===== src/rtl/fp_pkg.sv =====
// Shared float16 field definitions and the float-to-int converter state encoding.
package fp_pkg;

    localparam int unsigned EXP_W     = 5;
    localparam int unsigned MAN_W     = 11;
    localparam int unsigned INT_W     = 16;
    localparam int unsigned BIAS      = 15;
    localparam int unsigned MAX_RSH   = 11;
    localparam int unsigned EXP_SAT   = 30;
    // Exponent at which the 11-bit significand is already an integer (no shift needed).
    localparam int unsigned EXP_UNITY = BIAS + 10;

    typedef enum logic [2:0] {
        IDLE,
        LOAD,
        SHIFT,
        FIX,
        DONE
    } f2i_state_t;

    typedef struct packed {
        logic             sign;
        logic [EXP_W-1:0] exp;
        logic [MAN_W-1:0] mant;
    } fp16_fields_t;

endpackage


===== src/rtl/int_sat_neg.sv =====
// Applies sign and saturation to the shifted magnitude, producing the final int16 result.
module int_sat_neg
    import fp_pkg::*;
(
    input  logic             sign_i,
    input  logic             sat_i,
    input  logic [INT_W-2:0] acc_i,
    output logic [INT_W-1:0] int_o,
    output logic             sat_o
);

    logic [INT_W-1:0] mag;

    always_comb begin
        mag   = {1'b0, acc_i};
        sat_o = sat_i;
        if (sat_i) begin
            int_o = sign_i ? {1'b1, {(INT_W-1){1'b0}}} : {1'b0, {(INT_W-1){1'b1}}};
        end else if (sign_i) begin
            // Negating a zero magnitude yields zero, so -0 needs no special case.
            int_o = -mag;
        end else begin
            int_o = mag;
        end
    end

endmodule


===== src/rtl/flt16_to_int16.sv =====
// Iterative float16-to-int16 converter: one shift per cycle, truncating toward zero, saturating.
module flt16_to_int16
    import fp_pkg::*;
(
    input  logic             Clk,
    input  logic             Reset,
    input  logic             Start,
    input  logic             Sign,
    input  logic [EXP_W-1:0] Exp,
    input  logic [MAN_W-1:0] Mant,
    output logic [INT_W-1:0] IntOut,
    output logic             Sat,
    output logic             Busy,
    output logic             Done
);

    localparam int unsigned AccW = INT_W - 1;
    localparam int unsigned CntW = 4;

    f2i_state_t       state_q;
    fp16_fields_t     fields_q;
    logic [AccW-1:0]  acc_q;
    logic [CntW-1:0]  cnt_q;
    logic             dir_left_q;
    logic             sat_flag_q;
    logic [INT_W-1:0] int_out_q;
    logic             sat_q;
    logic             busy_q;
    logic             done_q;

    logic [AccW-1:0]  load_acc;
    logic [CntW-1:0]  load_cnt;
    logic             load_left;
    logic             load_sat;
    logic [EXP_W-1:0] rsh;
    logic [INT_W-1:0] fix_int;
    logic             fix_sat;

    // Shift setup derived from the captured operand; consumed in LOAD.
    always_comb begin
        load_acc  = {{(AccW-MAN_W){1'b0}}, fields_q.mant};
        load_cnt  = '0;
        load_left = 1'b0;
        load_sat  = 1'b0;
        rsh       = EXP_W'(EXP_UNITY) - fields_q.exp;
        if (fields_q.exp == '0) begin
            load_acc = '0;
        end else if (fields_q.exp >= EXP_W'(EXP_SAT)) begin
            load_sat = 1'b1;
        end else if (fields_q.exp >= EXP_W'(EXP_UNITY)) begin
            load_left = 1'b1;
            load_cnt  = CntW'(fields_q.exp - EXP_W'(EXP_UNITY));
        end else if (rsh > EXP_W'(MAX_RSH)) begin
            load_cnt = CntW'(MAX_RSH);
        end else begin
            load_cnt = CntW'(rsh);
        end
    end

    int_sat_neg u_int_sat_neg (
        .sign_i (fields_q.sign),
        .sat_i  (sat_flag_q),
        .acc_i  (acc_q),
        .int_o  (fix_int),
        .sat_o  (fix_sat)
    );

    always_ff @(posedge Clk) begin
        if (!Reset) begin
            state_q    <= IDLE;
            fields_q   <= '0;
            acc_q      <= '0;
            cnt_q      <= '0;
            dir_left_q <= 1'b0;
            sat_flag_q <= 1'b0;
            int_out_q  <= '0;
            sat_q      <= 1'b0;
            busy_q     <= 1'b0;
            done_q     <= 1'b0;
        end else begin
            unique case (state_q)
                IDLE, DONE: begin
                    if (Start) begin
                        fields_q <= '{sign: Sign, exp: Exp, mant: Mant};
                        state_q  <= LOAD;
                        busy_q   <= 1'b1;
                        done_q   <= 1'b0;
                    end
                end
                LOAD: begin
                    acc_q      <= load_acc;
                    cnt_q      <= load_cnt;
                    dir_left_q <= load_left;
                    sat_flag_q <= load_sat;
                    state_q    <= (load_cnt == '0) ? FIX : SHIFT;
                end
                SHIFT: begin
                    if (cnt_q == '0) begin
                        state_q <= FIX;
                    end else begin
                        acc_q <= dir_left_q ? (acc_q << 1) : (acc_q >> 1);
                        cnt_q <= cnt_q - 1'b1;
                    end
                end
                FIX: begin
                    int_out_q <= fix_int;
                    sat_q     <= fix_sat;
                    busy_q    <= 1'b0;
                    done_q    <= 1'b1;
                    state_q   <= DONE;
                end
                default: state_q <= IDLE;
            endcase
        end
    end

    assign IntOut = int_out_q;
    assign Sat    = sat_q;
    assign Busy   = busy_q;
    assign Done   = done_q;

endmodule


===== config.mk =====
export PLATFORM = ihp-sg13g2
export DESIGN_NAME = flt16_to_int16
export DESIGN_NICKNAME = d
export VERILOG_FILES = /design/src/rtl/fp_pkg.sv /design/src/rtl/int_sat_neg.sv /design/src/rtl/flt16_to_int16.sv
export SDC_FILE = /design/constraint.sdc
export NUM_CORES = 1
export LEC_CHECK = 0
export BUFFER_PORTS_ARGS = -buffer_cell sg13g2_buf_2
export CAP_MARGIN = 30
export CORE_MARGIN = 20
export CORE_UTILIZATION = 30
export DETAILED_ROUTE_END_ITERATION = 12
export HOLD_SLACK_MARGIN = 0.05
export PLACE_DENSITY = 0.5
export SYNTH_ARGS = -nofsm -noshare
export SYNTH_HDL_FRONTEND = slang
export SYNTH_HIERARCHICAL = 1
export SYNTH_SLANG_ARGS = --single-unit

===== constraint.sdc =====
create_clock -name Clk -period 1.7 [get_ports Clk]
set_clock_uncertainty 0.05 [all_clocks]
set_input_delay 0.085 -clock Clk [delete_from_list [all_inputs] [get_ports Clk]]
set_output_delay 0.085 -clock Clk [all_outputs]
set_load 0.005 [all_outputs]

==> impl_metrics.yaml <==
critical_path:
  worst_r2r_endpoint: "acc_q[7]"
  setup.worst_path.start_class: "register"
  crit_fanout: 8
  worst-setup-path-type: "reg2reg"
  list_of_cells_traversed_by_the_critical_path: "nor2b_2, nand3_1, and2_1, buf_1, a221oi_1, nor3_1"
  setup.worst_path.end_class: "register"
  timing.critical_path.slowest_cell_delay_ns: 0.27
  reg2reg_depth: 6
  worst_reg2reg_startpoint: "state_q[1]"
  timing.critical_path.arrival_ns: 1.59
  critPathBufInv: 1
  crit_path_start: "state_q[1]"
  ff2ff_setup_slack_ns: 0.23
  crit_required_ns: 1.81
  timing.critical_path.max_delay_family: "simple AND/OR/NAND/NOR gates"
  worst_path_slowest_cell: "nand3_1"
drt:
  drc: 0
  ant_nets: 0
  dr.pass1.iters: 4
  count_of_vias_placed_by_the_detailed_router: 3011
  route.final.wire_length_um: 11900
  initialDrtViolationCount: 127
  routedWlPerCell_um: 21.6
  via_per_inst: 5.47
cells_and_area:
  layout.cells.most_common_list: "dfrbpq_1, tiehi, buf_1"
  syn2layout_area_growth_pct: 29.5
  post-route-cell-area_um2: 8270
  antenna_cells_inserted: 0
  fraction_of_final_layout_cells_sized_beyond_drive_strength_1_pct: 11.6
  finish.utilization_pct: 40.7
  nets: 568
  layoutNonFillerInstCount: 550
min_path:
  holdPathEnd: "IntOut[0]"
  min_delay_path_depth: 2
  hp-start: "IntOut[0]"
  worst_hold_path_type: "reg2reg"
place:
  dpl_cell_area_um2: 7160
  gp_congestion: 0.489
  dp_worst_setup_slack_ns: 0.252
  numPortBuffers: 38
  dp_cells: 507
  hpwlAfterDp_um: 9110
floorplan:
  top_level_ports: 39
  die_area_um2: 34600
  nWellTaps: 0
  start_util_pct: 31.4
  floorplan.rows: 37
  floorplan.die.width_um: 186
  floorplan.die.height_um: 186
  core-area_um2: 20300
timing:
  finalSetupViolations: 0
  rsz0062_at_grt: "false"
  slew_headroom_pct: 88.2
  setup_slack_ns: 0.225
  timing.hold.ws_ns: 0.243
  max_freq_ghz: 0.678
  timing_hold_violations_final: 0
  report.final.slew_viol_count: 0
  max_fanout_violation_count: 1
  fin_tns_setup_ns: 0
  post-route-period-util_pct: 86.8
  post_layout_minimum_cycle_time_ns: 1.47
  max_slew.worst_pin.slew_ns: 0.297
global_route:
  gr-usage-all-layers_pct: 4.90
  grtUsagemetal2_pct: 11.6
  grt_max_degree: 17
  metal3_usage_pct: 8.34
  gr-total-overflow: 0
  antenna_found_initial: 0
  global_route.peak_usage_layer: "Metal2"
  first_global_vias: 3178
  wire_length_of_the_first_global_routing_pass_um: 19300
  groute.layer.metal4.usage_pct: 0
power:
  totalPowerFinal_mw: 5.28
  power_leakage_nw: 799
  vdd_ir_drop_max_mv: 5.11
  combinationalPowerShare_pct: 19.8
  power_frac_clock_pct: 36.8
  power_report.internal_total_mw: 4.05
  net-switching-power_mw: 1.23
  seq_power_share_pct: 43.4
  power.share.switching_pct: 23.2
  power_density_nw_per_um2: 639
run:
  cap_violations: 0
clock_tree:
  cts_root_buffer: "buf_8"
  ctsHtreeMaxLevel: 4
  numCtsBuffers: 17
  clk_pin_slew_worst_paths_ns: 0.03
  clk_latency_ns: 0.30
  clock_tree_from_tritoncts: "built"
  cts_sinks: 60
  cts_resized: 0
  clock_path_buffers: 2
run_status:
  violations: "fanout limit"
  outcome: "finished with violations"
logic_synthesis:
  yosys-top-cells-area: "dfrbpq_1, mux2_1, a21oi_1"
  synth_area_leader_cell: "dfrbpq_1"
  synth_comb_area_leader: "simple AND/OR/NAND/NOR gates"
  yosys-mux-area-fraction_pct: 9.68
  synth_top_area_share_pct: 46.0
  synth-xor-area-share_pct: 1.36
  synthSimpleGateAreaFrac_pct: 23.6
  synth_compound_gate_area_share_pct: 12.8
  synth_seq_area_share_pct: 46.0
  mapped_cells: 396
  ys_ff_latch: 60
  synth_warnings: 4
  synth.lib_cells_used.distinct: 35
  syn-cell-area_um2: 6390
  mean_syn_cell_area_um2: 16.1
[per-layer routing]
metal | vias up | routed length [µm]
Metal1 | 1682 | -
Metal2 | 1281 | 6030
Metal3 | 48 | 5650
Metal4 | 0 | 185
Metal5 | - | 0
[area by class of cell]
type	instances	area (µm²)
tie	60	435
clock buffer	17	749
inverter	14	76.2
fill	1281	12100
clock inverter	4	21.8
multi-input combinational	289	3030
sequential	60	2940
timing repair buffer	106	1020
[state kept, by name, summed over array words and instances (netlist names)]
register / count
Sat: 1
fields_q: 17
sat_flag_q: 1
dir_left_q: 1
Done: 1
cnt_q: 4
state_q: 3
Busy: 1
acc_q: 15
IntOut: 16
[synth_stat cells (all sizes together)]
master / count
nand2: 36
xnor2: 2
inv: 14
or2: 7
and2: 22
dfrbpq: 60
o21ai: 24
mux2: 34
and3: 3
a22oi: 4
nand3b: 5
nand3: 29
nor3: 21
a21o: 4
tiehi: 1
xor2: 4
or4: 3
nor2: 26
nor4: 4
nand4: 4
a21oi: 40
nor2b: 3
a221oi: 10
buf: 32
and4: 1
nand2b: 3
[cell families (layout without fill, tap and decap cells)]
group / Yosys count / after routing
other: 1 / 60
buffers and inverters: 46 / 141
multiplexers: 34 / 34
flip-flops: 60 / 60
XOR/XNOR: 6 / 6
AND/OR/NAND/NOR: 167 / 167
AO/OA/AOI/OAI: 82 / 82
[power groups by stage]
stage	Combinational (mW)	Sequential, mW	Clock (mW)
final	1.05	2.29	1.95
after global routing	1.18	2.32	2.05
after CTS	1.04	2.30	1.99
after detailed placement	1.01	2.31	0
after global placement	1.00	2.30	0
after floorplan	0.844	2.27	0
[worst max-delay path by stage]
stage	endpoint	slack (ns)	cells after the start
global placement	acc_q[7]	0.25	6
global route	IntOut[13]	0.10	6
finish	acc_q[7]	0.23	6
detailed placement	acc_q[2]	0.25	6
CTS	fields_q[10]	0.08	6
floorplan	IntOut[14]	0.50	6
[timing repair]
action                                  in CTS  in global routing
hold buffers                                19                  0
endpoints found under the hold margin       20                  0
setup buffers                                0                  3
endpoints found under the setup margin       0                  1
[worst reg2reg max path: stages, from the launching register on]
cell      delay, ns
dfrbpq_1       0.23
nor2b_2        0.22
nand3_1        0.27
and2_1         0.23
buf_1          0.17
a221oi_1       0.12
nor3_1         0.06
(Power assumes the default switching activity.)
